### config.mk
export PLATFORM = asap7
export DESIGN_NAME = fetch_unit
export DESIGN_NICKNAME = d
export VERILOG_FILES = /design/src/rtl/fetch_unit.sv
export SDC_FILE = /design/constraint.sdc
export NUM_CORES = 1
export LEC_CHECK = 0
export BUFFER_PORTS_ARGS = -buffer_cell BUFx2_ASAP7_75t_R
export CAP_MARGIN = 40
export CORE_ASPECT_RATIO = 1.1
export CORE_MARGIN = 0.5
export CORE_UTILIZATION = 30
export CORNER = WC
export DETAILED_ROUTE_END_ITERATION = 8
export GPL_TIMING_DRIVEN = 0
export PLACE_DENSITY = 0.58
export SLEW_MARGIN = 20
export SYNTH_ARGS = -nofsm -noshare
export SYNTH_HDL_FRONTEND = slang
export SYNTH_SLANG_ARGS = --single-unit
### constraint.sdc
# times in ps, capacitances in fF
create_clock -name i_Clk -period 770 [get_ports i_Clk]
set_input_delay 154 -clock i_Clk [delete_from_list [all_inputs] [get_ports i_Clk]]
set_output_delay 154 -clock i_Clk [all_outputs]
set_load 1 [all_outputs]
### src/rtl/fetch_unit.sv
// rtl/fetch_unit.sv - instruction fetch stage: PC, 1-cycle imem latency, 1-entry skid, redirect flush
// Optional misaligned-redirect trap enabled by `define FETCH_MISALIGN_TRAP_EN
module fetch_unit #(
    parameter int          PC_W     = 32,
    parameter logic [31:0] RESET_PC = 32'h0000_0000
) (
    input  logic            i_Clk,
    input  logic            i_Rst,
    input  logic            i_Redirect,
    input  logic [PC_W-1:0] i_Redirect_PC,
    output logic [PC_W-3:0] o_Imem_Addr,
    input  logic [31:0]     i_Imem_Inst,
    output logic            o_Valid,
    input  logic            i_Ready,
    output logic [31:0]     o_Inst,
    output logic [PC_W-1:0] o_PC,
    output logic            o_Misalign
);

    localparam logic [0:0] S_RUN  = 1'b0;
    localparam logic [0:0] S_TRAP = 1'b1;

    logic [0:0]      r_State;
    logic [PC_W-1:0] r_PC;
    logic            r_InFlight;
    logic [PC_W-1:0] r_InFlightPC;
    logic            r_OutValid;
    logic [31:0]     r_OutInst;
    logic [PC_W-1:0] r_OutPC;
    logic            r_SkidValid;
    logic [31:0]     r_SkidInst;
    logic [PC_W-1:0] r_SkidPC;

    logic            w_deq;
    logic [2:0]      w_count;
    logic            w_issue;

    assign w_deq   = r_OutValid && i_Ready;
    // Entries committed after this cycle's dequeue; output + skid can hold at most two.
    assign w_count = {2'b00, r_OutValid} + {2'b00, r_SkidValid} + {2'b00, r_InFlight} - {2'b00, w_deq};
    assign w_issue = (r_State == S_RUN) && !i_Redirect && (w_count < 3'd2);

    assign o_Imem_Addr = i_Rst ? r_PC[PC_W-1:2] : RESET_PC[PC_W-1:2];
    assign o_Valid     = r_OutValid;
    assign o_Inst      = r_OutInst;
    assign o_PC        = r_OutPC;

`ifdef FETCH_MISALIGN_TRAP_EN
    assign o_Misalign = (r_State == S_TRAP);
`else
    logic w_unused_pc_lsb;
    assign w_unused_pc_lsb = ^i_Redirect_PC[1:0];
    assign o_Misalign      = 1'b0;
`endif

    always_ff @(posedge i_Clk) begin
        if (!i_Rst) begin
            r_State      <= S_RUN;
            r_PC         <= RESET_PC[PC_W-1:0];
            r_InFlight   <= 1'b0;
            r_InFlightPC <= '0;
            r_OutValid   <= 1'b0;
            r_OutInst    <= '0;
            r_OutPC      <= '0;
            r_SkidValid  <= 1'b0;
            r_SkidInst   <= '0;
            r_SkidPC     <= '0;
        end else if (i_Redirect) begin
            r_OutValid  <= 1'b0;
            r_SkidValid <= 1'b0;
            r_InFlight  <= 1'b0;
`ifdef FETCH_MISALIGN_TRAP_EN
            if (i_Redirect_PC[1:0] != 2'b00) begin
                r_State <= S_TRAP;
            end else begin
                r_State <= S_RUN;
                r_PC    <= i_Redirect_PC;
            end
`else
            r_PC <= {i_Redirect_PC[PC_W-1:2], 2'b00};
`endif
        end else begin
            r_InFlight <= w_issue;
            if (w_issue) begin
                r_PC         <= r_PC + 4;
                r_InFlightPC <= r_PC;
            end
            // Skid drains first so program order is kept; the returning word backfills behind it.
            if (w_deq && r_SkidValid) begin
                r_OutValid <= 1'b1;
                r_OutInst  <= r_SkidInst;
                r_OutPC    <= r_SkidPC;
                if (r_InFlight) begin
                    r_SkidInst <= i_Imem_Inst;
                    r_SkidPC   <= r_InFlightPC;
                end else begin
                    r_SkidValid <= 1'b0;
                end
            end else if (w_deq || !r_OutValid) begin
                r_OutValid <= r_InFlight;
                if (r_InFlight) begin
                    r_OutInst <= i_Imem_Inst;
                    r_OutPC   <= r_InFlightPC;
                end
            end else if (r_InFlight) begin
                r_SkidValid <= 1'b1;
                r_SkidInst  <= i_Imem_Inst;
                r_SkidPC    <= r_InFlightPC;
            end
        end
    end

endmodule

=== After elaboration in Yosys (flattened, before gate mapping) ===
Cells that the tools add are included.

* Eq/ne operators: 2
* Bitwise logic cells: 2
* Magnitude comparators: 1
* Reductions and logical operators: 14
* $add $sub $neg: 4
* Muxes and demuxes: 21

{| class="wikitable"
|+ Operator list
! cell !! number
|-
| $mux 32 || 14
|-
| $add 32x3->32 const B || 1
|-
| $mux 30 || 1
|-
| $mux 1 || 6
|-
| $reduce_and 3->1 || 2
|-
| $reduce_bool 2->1 || 3
|-
| $ne 2x2->1 const B || 2
|-
| $reduce_and 2->1 || 2
|-
| $add 2x1->3 || 1
|-
| $logic_and 1x1->1 || 3
|-
| $lt 3x2->1 const B || 1
|-
| $sub 3x1->3 || 1
|-
| $add 1x1->2 || 1
|-
| $logic_not 1->1 || 2
|-
| $not 1->1 || 2
|-
| $reduce_or 2->1 || 1
|-
| $logic_or 1x1->1 || 1
|}

* Bits of input ports: 68
* Logic and storage cells: 54
* Register bits after elaboration: 195
* Output and inout bits: 96

=== Depth between registers and ports, before layout ===
Gate-level depths: netlist of the first run.

* Word-level depth: 7
* Gate-level depth with buffers: 9
* Gate-level depth less buffers: 5

=== Least setup slack after synthesis of the first run ===
No wires, ideal clock.

* Path type: input to register
* Start point: input port i_Ready
* End point: register r_InFlightPC[22]
* Buffers on the path: 4
* Arrival: 460.7 ps
* Stages: 7
* Setup time: 27.6 ps
* Setup slack: 281.8 ps
* Cell sequence: BUFx3 OA21x2 OAI21x1 BUFx2 BUFx2 OA211x2 BUFx2

* Longest elaborated chain between the ends: 5

{| class="wikitable"
|+ RTL lines
! what !! line !! RTL
|-
| from (decl) || 14 || <nowiki>input logic i_Ready,</nowiki>
|-
| $logic_and 1x1->1 || 38 || <nowiki>assign w_deq = r_OutValid && i_Ready;</nowiki>
|-
| $sub 3x1->3 || 40 || <nowiki>assign w_count = {2'b00, r_OutValid} + {2'b00, r_SkidValid} + {2'b00, r_InFlight} - {2'b00, w_deq};</nowiki>
|-
| $lt 3x2->1 || 41 || <nowiki>assign w_issue = (r_State == S_RUN) && !i_Redirect && (w_count < 3'd2);</nowiki>
|-
| $logic_and 1x1->1 || 41 ||
|-
| $reduce_and 2->1 (no source line) || -- ||
|-
| to (signal assigned) || 86 || <nowiki>r_InFlightPC <= r_PC;</nowiki>
|-
| to (decl) || 26 || <nowiki>logic [PC_W-1:0] r_InFlightPC;</nowiki>
|}

Every way passes these cells.
A chain may end at the register's enable or synchronous reset.

=== Worst setup path in the final report of the first run ===
* Start point: input port i_Rst
* End point: output port o_Imem_Addr[22]

* Longest elaborated chain between the ends: 1

{| class="wikitable"
|+ RTL lines
! what !! line !! RTL
|-
| from (decl) || 8 || <nowiki>input logic i_Rst,</nowiki>
|-
| $mux 30 || 43 || <nowiki>assign o_Imem_Addr = i_Rst ? r_PC[PC_W-1:2] : RESET_PC[PC_W-1:2];</nowiki>
|-
| to (decl) || 11 || <nowiki>output logic [PC_W-3:0] o_Imem_Addr,</nowiki>
|}

Every way passes these cells.

==> reports/metrics.yaml, run 1 <==
status: "completed"
seqPwrFrac_pct: 42.1
internal_power_mw: 0.442
leakage_nw: 2420
initialDrtViolationCount: 244
yosysTopAreaCell: "DFFHQNx1"
final_max_slew_viol_count: 0
synthTopCellsByArea: "DFFHQNx1 38%, NAND2x1 13%, OA211x2 13%, BUFx2 12%, OA21x2 5.0%"
start_util_pct: 30.2
gp_congestion: 0.540
cp_max_fo: 10
drt-m2-wl_um: 1400
hpwlAfterDp_um: 2540
period_minus_slack_ps: 605
critPathKind: "primary input to primary output"
power.density_nw_per_um2: 3420
first_pass_iters: 4
slowest_stage: "BUFx2"
overflow: 0
grt_pass1_wl_um: 5030
num_antenna_cells: 0
critPathLaunchType: "primary input"
dpl-instance-area_um2: 161
cts_htree_levels: 4
grt_max_degree: 19
combPwrFrac_pct: 11.9
critPathArrivalTime_ps: 451
cpMostUsedCell: "BUFx2"
wl_per_cell_um: 2.11
cts_root_buf: "BUFx8"
cts.sinks: 187
routed_wl_um: 3320
viasPerCell: 6.53
syn_to_final_growth_pct: 18.1
syn_inst: 1217
tightest_slew_ps: 95.7
power_frac_clock_pct: 46.0
num_vias: 10300
die_height_um: 24.0
switching_share_pct: 24.0
ctsHoldBuffers: 0
finalHoldViolCount: 0
tritoncts: "built"
cts-resized-gates: 0
fmax_mhz: 1650
fill_cells: 2305
yosysWarnings: 1
multiInputGateArea_um2: 65.9
fin_setup_tns_ps: 0
seqCellArea_um2: 54.5
syn_area_per_cell_um2: 0.119
synth_cell_types: 32
power_switching_mw: 0.140
fin_crit_sh_pct: 78.6
slew-limit-headroom_pct: 70.1
holdWs_ps: 71.0
crit_family: "buffers and inverters"
cpPeakStageDelay_ps: 67
drc: 0
mappedNetlistArea_um2: 145
nets: 1462
synth_flop_cell: "DFFHQNx1"
crit_chain: "BUFx2 -> BUFx2 -> BUFx2 -> BUFx2 -> AND2x2 -> BUFx2"
route.m4.wl_um: 228
rows: 85
vdd_ir_drop_max_v: 0.00228
die-area_um2: 527
min_path_type: "primary input to flip-flop"
drive_gt1_share_pct: 53.2
yosysMostFrequentCell: "BUFx2"
clock_skew_ps: 8.88
fin_area_um2: 171
endpoint_kind: "primary output"
p_total_mw: 0.585
cts_made_buffers: 17
core-area_um2: 480
ioPinCount: 164
first_global_vias: 9388
wl_m3_um: 1570
seq_area_frac_synth_pct: 37.7
async_flop_share_pct: 0
post-cts-setup-buffers: 0
finalSetupViolations: 0
cp_num_buf_inv: 5
port_buffers: 156
final_antenna_net_count: 0
die_w_um: 21.9
ys_seq_elements: 187
synth_top_cell_area_share_pct: 37.7
grt.total_usage_pct: 7.65
cts.clk_slew.worst_paths_ps: 22
maxCapViolCount: 0
clock_latency_ps: 116
clock_path_buffers: 2
rsz0062_at_grt: "no"
cp.required_ps: 616
synthTopCellsByCount: "237 x BUFx2, 208 x NAND2x1, 187 x DFFHQNx1"
-- metrics by stage --
step	instances	setup WS, ps	utilization, %
final	1577	165	35.6
after global routing	1577	151	35.6
after CTS	1577	161	35.6
after detailed placement	1545	163	33.6
after global placement	1545	161	33.6
after floorplan	1219	282	-
-- logic make-up after synthesis --
| logic type | count (synthesis) | synth area share (%) |
|---|---|---|
| other | 1 | 0.0302 |
| xor gates and xnor gates | 9 | 1.04 |
| AOI/OAI and AO/OA | 271 | 21.3 |
| buffers and inverters | 378 | 16.8 |
| and+or+nand+nor | 371 | 23.2 |
| DFF | 187 | 37.7 |
-- area by class of cell --
cell class / count / share of cell area [%]
inverter: 126 / 3.24
tie: 3 / 0.0768
sequential: 187 / 31.9
timing repair buffer: 156 / 6.65
clock inverter: 11 / 1.59
multi-input combinational: 651 / 38.6
tap: 170 / 2.90
buffer: 252 / 10.9
clock buffer: 21 / 4.13
-- metal layers --
| metal | vias up | share of wire (%) | global-route usage (%) |
|---|---|---|---|
| M5 | 0 | 3.8 | 2.60 |
| M1 | 4215 | - | - |
| M7 | - | 0 | 0 |
| M3 | 492 | 47 | 14.8 |
| M4 | 109 | 6.9 | 1.87 |
| M2 | 5485 | 42 | 18.0 |
| M6 | 0 | 0 | 0 |
-- flip-flops by register name (all words and copies together) (netlist names) --
| name | count |
|---|---|
| r_SkidPC | 30 |
| o_PC | 30 |
| o_Valid | 1 |
| r_PC | 30 |
| r_SkidInst | 32 |
| r_InFlight | 1 |
| r_SkidValid | 1 |
| r_InFlightPC | 30 |
| o_Inst | 32 |
-- cells in the final DEF, fill, tap and decap left out, types with 5 or more instances in the layout --
| master | instances |
|---|---|
| BUFx2 | 393 |
| AO22x1 | 5 |
| BUFx3 | 13 |
| NAND2x1 | 208 |
| OA21x2 | 71 |
| BUFx16f | 16 |
| OR4x1 | 9 |
| OA211x2 | 156 |
| AO221x1 | 9 |
| INVx1 | 125 |
| OAI21x1 | 9 |
| DFFHQNx1 | 187 |
| AO32x1 | 8 |
| AND2x2 | 47 |
| AO21x1 | 11 |
| OR5x1 | 10 |
| NOR3x1 | 5 |
| AND3x1 | 22 |
| XNOR2x2 | 5 |
| NOR2x1 | 14 |
| OR2x2 | 18 |
| OR3x1 | 29 |
-- power by group through the flow --
| stage | Clock [mW] | Sequential (mW) | Combinational (mW) |
|---|---|---|---|
| after floorplan | 0 | 0.252 | 0.0516 |
| after global placement | 0 | 0.253 | 0.0699 |
| after detailed placement | 0 | 0.253 | 0.0700 |
| after CTS | 0.273 | 0.246 | 0.0702 |
| after global routing | 0.281 | 0.247 | 0.0737 |
| final | 0.269 | 0.246 | 0.0694 |
-- worst paths after layout --
path / startpoint / to / slack [ps] / cells after the start
max: i_Rst / o_Imem_Addr[22] / 165 / 6
min: i_Redirect_PC[28] / r_PC[28] / 71 / 2
max reg2reg: r_InFlight / r_InFlightPC[25] / 299 / 6
min reg2reg: r_PC[31] / r_PC[31] / 120 / 2
Note: power is estimated with default switching activity, not from simulation.
==> inputs of run 2 (changes only) <==
PLACE_DENSITY = 0.6   (was 0.58)
clock period = 519 ps   (was 770 ps; I/O delays follow)
==> reports/metrics.yaml, run 2 (same netlist as run 1, synthesis figures left out) <==
die_height_um: 24.0
use_m3_pct: 15.0
rsz0062_at_grt: "no"
clock_skew_ps: 8.56
start_util_pct: 30.2
period_minus_slack_ps: 487
drc: 0
leakage_nw: 2420
top_usage_layer: "M2"
cts_root_buf: "BUFx8"
critical_path.reg2reg.startpoint: "r_InFlight"
dpl-instance-area_um2: 161
wl_per_cell_um: 2.09
layout.cells.non_filler: 1577
critPathArrivalTime_ps: 384
cts_made_buffers: 17
grt_max_degree: 17
r2r_cells: 6
drive_gt1_share_pct: 53.2
cpPeakStageDelay_ps: 59
finalHoldViolCount: 0
place_inst: 1545
power_frac_clock_pct: 45.6
grt.total_usage_pct: 7.56
vdd_ir_drop_max_v: 0.00350
critPathKind: "primary input to primary output"
viasPerCell: 6.52
hpwlAfterDp_um: 2530
endpoint_kind: "primary output"
mostFrequentLayoutCells: "392 x BUFx2, 208 x NAND2x1, 187 x DFFHQNx1"
port_buffers: 156
combPwrFrac_pct: 11.9
critPathCapture: "o_Imem_Addr[8]"
ioPinCount: 164
fin_area_um2: 170
die_w_um: 21.9
switching_share_pct: 23.0
maxCapViolCount: 0
routed_wl_um: 3300
fin_setup_tns_ps: 0
first_global_vias: 9367
crit_family: "buffers and inverters"
cpMostUsedCell: "BUFx2"
num_vias: 10300
fin_crit_sh_pct: 93.9
status: "completed"
cts_htree_levels: 4
ff2ff_setup_slack_ps: 49
internal_power_mw: 0.659
rows: 85
first_pass_iters: 4
syn_to_final_growth_pct: 17.2
min_path_type: "primary input to flip-flop"
clock_path_buffers: 2
initialDrtViolationCount: 207
final_max_slew_viol_count: 0
fill_cells: 2335
cts.clk_slew.worst_paths_ps: 20
die-area_um2: 527
fmax_mhz: 2050
grt_use_m4_pct: 2.02
place_ws_ps: 9.35
nets: 1462
r2r-end: "r_InFlightPC[24]"
cts.sinks: 187
final_common_cell: "BUFx2"
final_antenna_net_count: 0
cp.depth: 6
worst_slack_ps: 31.6
power.density_nw_per_um2: 5070
grt_pass1_wl_um: 4970
cp.required_ps: 415
num_antenna_cells: 0
critPathLaunch: "i_Rst"
finalSetupViolations: 0
ctsHoldBuffers: 0
overflow: 0
slowest_stage: "BUFx2"
slew-limit-headroom_pct: 70.3
clock_latency_ps: 115
tightest_slew_ps: 95.1
gp_congestion: 0.544
core-area_um2: 480
m2_usage_pct: 17.5
cp_max_fo: 10
seqPwrFrac_pct: 42.5
power_switching_mw: 0.197
crit_chain: "BUFx2 -> BUFx2 -> BUFx3 -> BUFx2 -> AND2x2 -> BUFx2"
critPathLaunchType: "primary input"
tritoncts: "built"
cp_num_buf_inv: 5
==> run 2: what timing repair did <==
| item | 4_1_cts | 5_1_grt |
|---|---|---|
| setup buffers | 0 | 0 |
| gates resized for setup | 0 | 2 |
| endpoints found under the setup margin | 0 | 7 |
==> run 2: power by group through the flow <==
stage / logic (mW) / clock network [mW] / registers, mW
CTS: 0.103 / 0.397 / 0.365
detailed placement: 0.103 / 0 / 0.375
finish: 0.102 / 0.392 / 0.365
global placement: 0.103 / 0 / 0.375
floorplan: 0.0759 / 0 / 0.374
global route: 0.109 / 0.407 / 0.366
==> run 2: area by class of cell <==
type                    count  area (um2)  share of cell area [%]
repair buffers            156        11.4                    6.71
tie cells                   3       0.131                  0.0774
clock inverters             7       0.904                   0.533
multi-input cells         651        65.9                    38.9
clock buffers              25        7.48                    4.41
flip-flops and latches    187        54.5                    32.2
inverters                 126        5.54                    3.27
plain buffers             252        18.7                    11.0
well taps                 170        4.96                    2.92
==> run 2: metal layers <==
metal	part of all wire, %	routed length (um)	up-vias
M6	0	0	0
M7	0	0	-
M5	3.3	109	0
M4	6.8	225	112
M3	48	1570	483
M2	42	1390	5473
M1	-	-	4213
==> run 2: worst min-delay path by stage <==
stage	start	endpoint	slack (ps)	depth (start not counted)
after floorplan	r_PC[31]	r_PC[31]	115	2
after global placement	r_PC[31]	r_PC[31]	118	2
after detailed placement	r_PC[31]	r_PC[31]	119	2
after CTS	i_Redirect_PC[28]	r_PC[28]	17	2
after global routing	i_Redirect_PC[28]	r_PC[28]	16	2
final	i_Redirect_PC[28]	r_PC[28]	22	2
==> run 2: per-stage QoR <==
step | util [%] | power [mW] | hold slack [ps]
after floorplan | - | 0.450 | 115
after global placement | 33.6 | 0.478 | 118
after detailed placement | 33.6 | 0.478 | 119
after CTS | 35.4 | 0.865 | 17.1
after global routing | 35.4 | 0.881 | 15.9
final | 35.4 | 0.859 | 22.0
==> run 2: worst register-to-register path, delay by kind of cell, from the launching register on <==
family	cells	stage delay (ps)
compound gates	3	185
flops	1	105
buf+inv	3	159
==> inputs of run 3 (changes only) <==
ABC_AREA = 1   (was unset)
PLACE_DENSITY = 0.59   (was 0.6)
==> reports/metrics.yaml, run 3 <==
cpPeakStageDelay_ps: 83
grt_max_degree: 17
core-area_um2: 539
cts_root_buf: "BUFx8"
viasPerCell: 6.57
cts_htree_levels: 4
finalSetupViolations: 0
maxCapViolCount: 0
synthTopCellsByCount: "187 x DFFHQNx1, 170 x NOR2x1, 124 x NOR2x2"
syn_to_final_growth_pct: 15.5
synth_flop_cell: "DFFHQNx1"
power.density_nw_per_um2: 4700
hold_depth: 3
critPathKind: "primary input to primary output"
fin_setup_tns_ps: 0
min_path_type: "primary input to flip-flop"
syn_area_per_cell_um2: 0.128
die_height_um: 25.5
syn_inst: 1275
synth_cell_types: 29
clock_latency_ps: 120
drc: 0
wl_per_cell_um: 2.22
mappedNetlistArea_um2: 163
power_switching_mw: 0.225
die_w_um: 23.2
hpwlAfterDp_um: 2860
ctsHoldBuffers: 0
seq_area_frac_synth_pct: 33.4
dpl-instance-area_um2: 180
rows: 90
yosysWarnings: 1
first_pass_iters: 3
post-cts-setup-buffers: 0
drive_gt1_share_pct: 36.1
clock_skew_ps: 11.1
final_max_slew_viol_count: 0
multiInputGateArea_um2: 92.3
fin_area_um2: 189
worst_slack_ps: 13.0
mostFrequentLayoutCells: "228 x BUFx2, 187 x DFFHQNx1, 170 x NOR2x1"
yosysMostFrequentCell: "DFFHQNx1"
rsz0062_at_grt: "no"
overflow: 0
num_vias: 10800
slowest_stage: "BUFx2"
endpoint_kind: "primary output"
clock_path_buffers: 2
die-area_um2: 592
slew-limit-headroom_pct: 56.4
yosysTopAreaCell: "DFFHQNx1"
internal_power_mw: 0.659
place_ws_ps: 15.8
leakage_nw: 2500
final_antenna_net_count: 0
final_util_pct: 35.0
gp_congestion: 0.536
vdd_ir_drop_max_v: 0.00162
power_frac_clock_pct: 45.5
top_usage_layer: "M2"
status: "completed"
first_global_vias: 10200
seqCellArea_um2: 54.5
nets: 1521
r2r_cells: 6
cpMostUsedCell: "BUFx2"
switching_share_pct: 25.4
grt_use_m4_pct: 2.13
cp.required_ps: 415
combPwrFrac_pct: 13.8
fin_crit_sh_pct: 97.5
initialDrtViolationCount: 80
tritoncts: "built"
async_flop_share_pct: 0
port_buffers: 157
crit_chain: "BUFx2 -> INVx1 -> BUFx2 -> BUFx2 -> NOR2x1 -> BUFx2"
seqPwrFrac_pct: 40.7
synthTopCellsByArea: "DFFHQNx1 33%, NOR2x2 11%, NOR2x1 9.1%, AOI21x1 7.9%, OAI21x1 6.2%"
fill_cells: 2612
critPathArrivalTime_ps: 402
holdWs_ps: 17.6
fmax_mhz: 1980
start_util_pct: 30.3
ioPinCount: 164
tightest_slew_ps: 140
synth_top_cell_area_share_pct: 33.4
critPathLaunchType: "primary input"
grt_pass1_wl_um: 5590
grt.total_usage_pct: 7.79
period_minus_slack_ps: 506
cts.clk_slew.worst_paths_ps: 21
cts_made_buffers: 17
cts.sinks: 187
m2_usage_pct: 18.1
routed_wl_um: 3650
finalHoldViolCount: 0
ys_seq_elements: 187
final_common_cell: "BUFx2"
num_antenna_cells: 0
use_m3_pct: 15.5
cts-resized-gates: 0
cp_max_fo: 10
run 3: cell count changes after synthesis, moves of 21 or more:
cell | before | now
AND2x2 | 47 | 9
AND3x1 | 22 | 77
AO21x1 | 11 | 74
AOI21x1 | 0 | 111
BUFx2 | 237 | 71
NAND2x1 | 208 | 61
NOR2x1 | 14 | 170
NOR2x2 | 1 | 124
OA211x2 | 156 | 1
OAI21x1 | 9 | 87
OR3x1 | 29 | 8
run 3: worst paths after layout:
path	to	start	slack [ps]
setup reg to reg	r_PC[25]	r_PC[3]	97
hold reg to reg	r_InFlightPC[2]	r_InFlightPC[2]	83
hold / removal	r_PC[4]	i_Redirect_PC[4]	18
setup / recovery	o_Imem_Addr[28]	i_Rst	13
run 3: power groups by stage:
stage	sequential, mW	clock [mW]	combinational (mW)
2_1_floorplan	0.370	0	0.0946
5_1_grt	0.361	0.423	0.130
4_1_cts	0.361	0.410	0.124
3_3_place_gp	0.371	0	0.124
6_report	0.361	0.403	0.123
3_5_place_dp	0.371	0	0.124
run 3: cell type report:
cell class | count | area share (%)
buffer | 109 | 5.71
clock buffer | 25 | 4.08
clock inverter | 7 | 0.456
inverter | 125 | 2.97
multi-input combinational | 853 | 48.9
sequential | 187 | 28.9
tap | 180 | 2.78
tie | 3 | 0.0696
timing repair buffer | 157 | 6.07
run 3: cell families (layout without fill, tap and decap cells):
| logic type | after synthesis | after routing | synth area share, % |
|---|---|---|---|
| buffers and inverters | 234 | 423 | 10.0 |
| AO/OA/AOI/OAI | 379 | 379 | 25.8 |
| flip-flops | 187 | 187 | 33.4 |
| XOR/XNOR | 6 | 6 | 0.589 |
| other | 1 | 3 | 0.0268 |
| AND/OR/NAND/NOR | 468 | 468 | 30.1 |
run 3: worst max-delay path: cells and delay by family:
kind | cells | cell delay [ps]
buf+inv | 5 | 259
simple gates | 1 | 34
run 3: per-layer routing:
metal | wire length, um | part of all wire, %
M3 | 1780 | 49
M4 | 233 | 6.4
M7 | 0 | 0
M2 | 1540 | 42
M6 | 0 | 0
M5 | 101 | 2.8
run 3: through the flow:
step,total power [mW],std cells
final,0.887,1646
after global routing,0.913,1646
after CTS,0.895,1646
after detailed placement,0.495,1614
after global placement,0.495,1614
after floorplan,0.464,1277
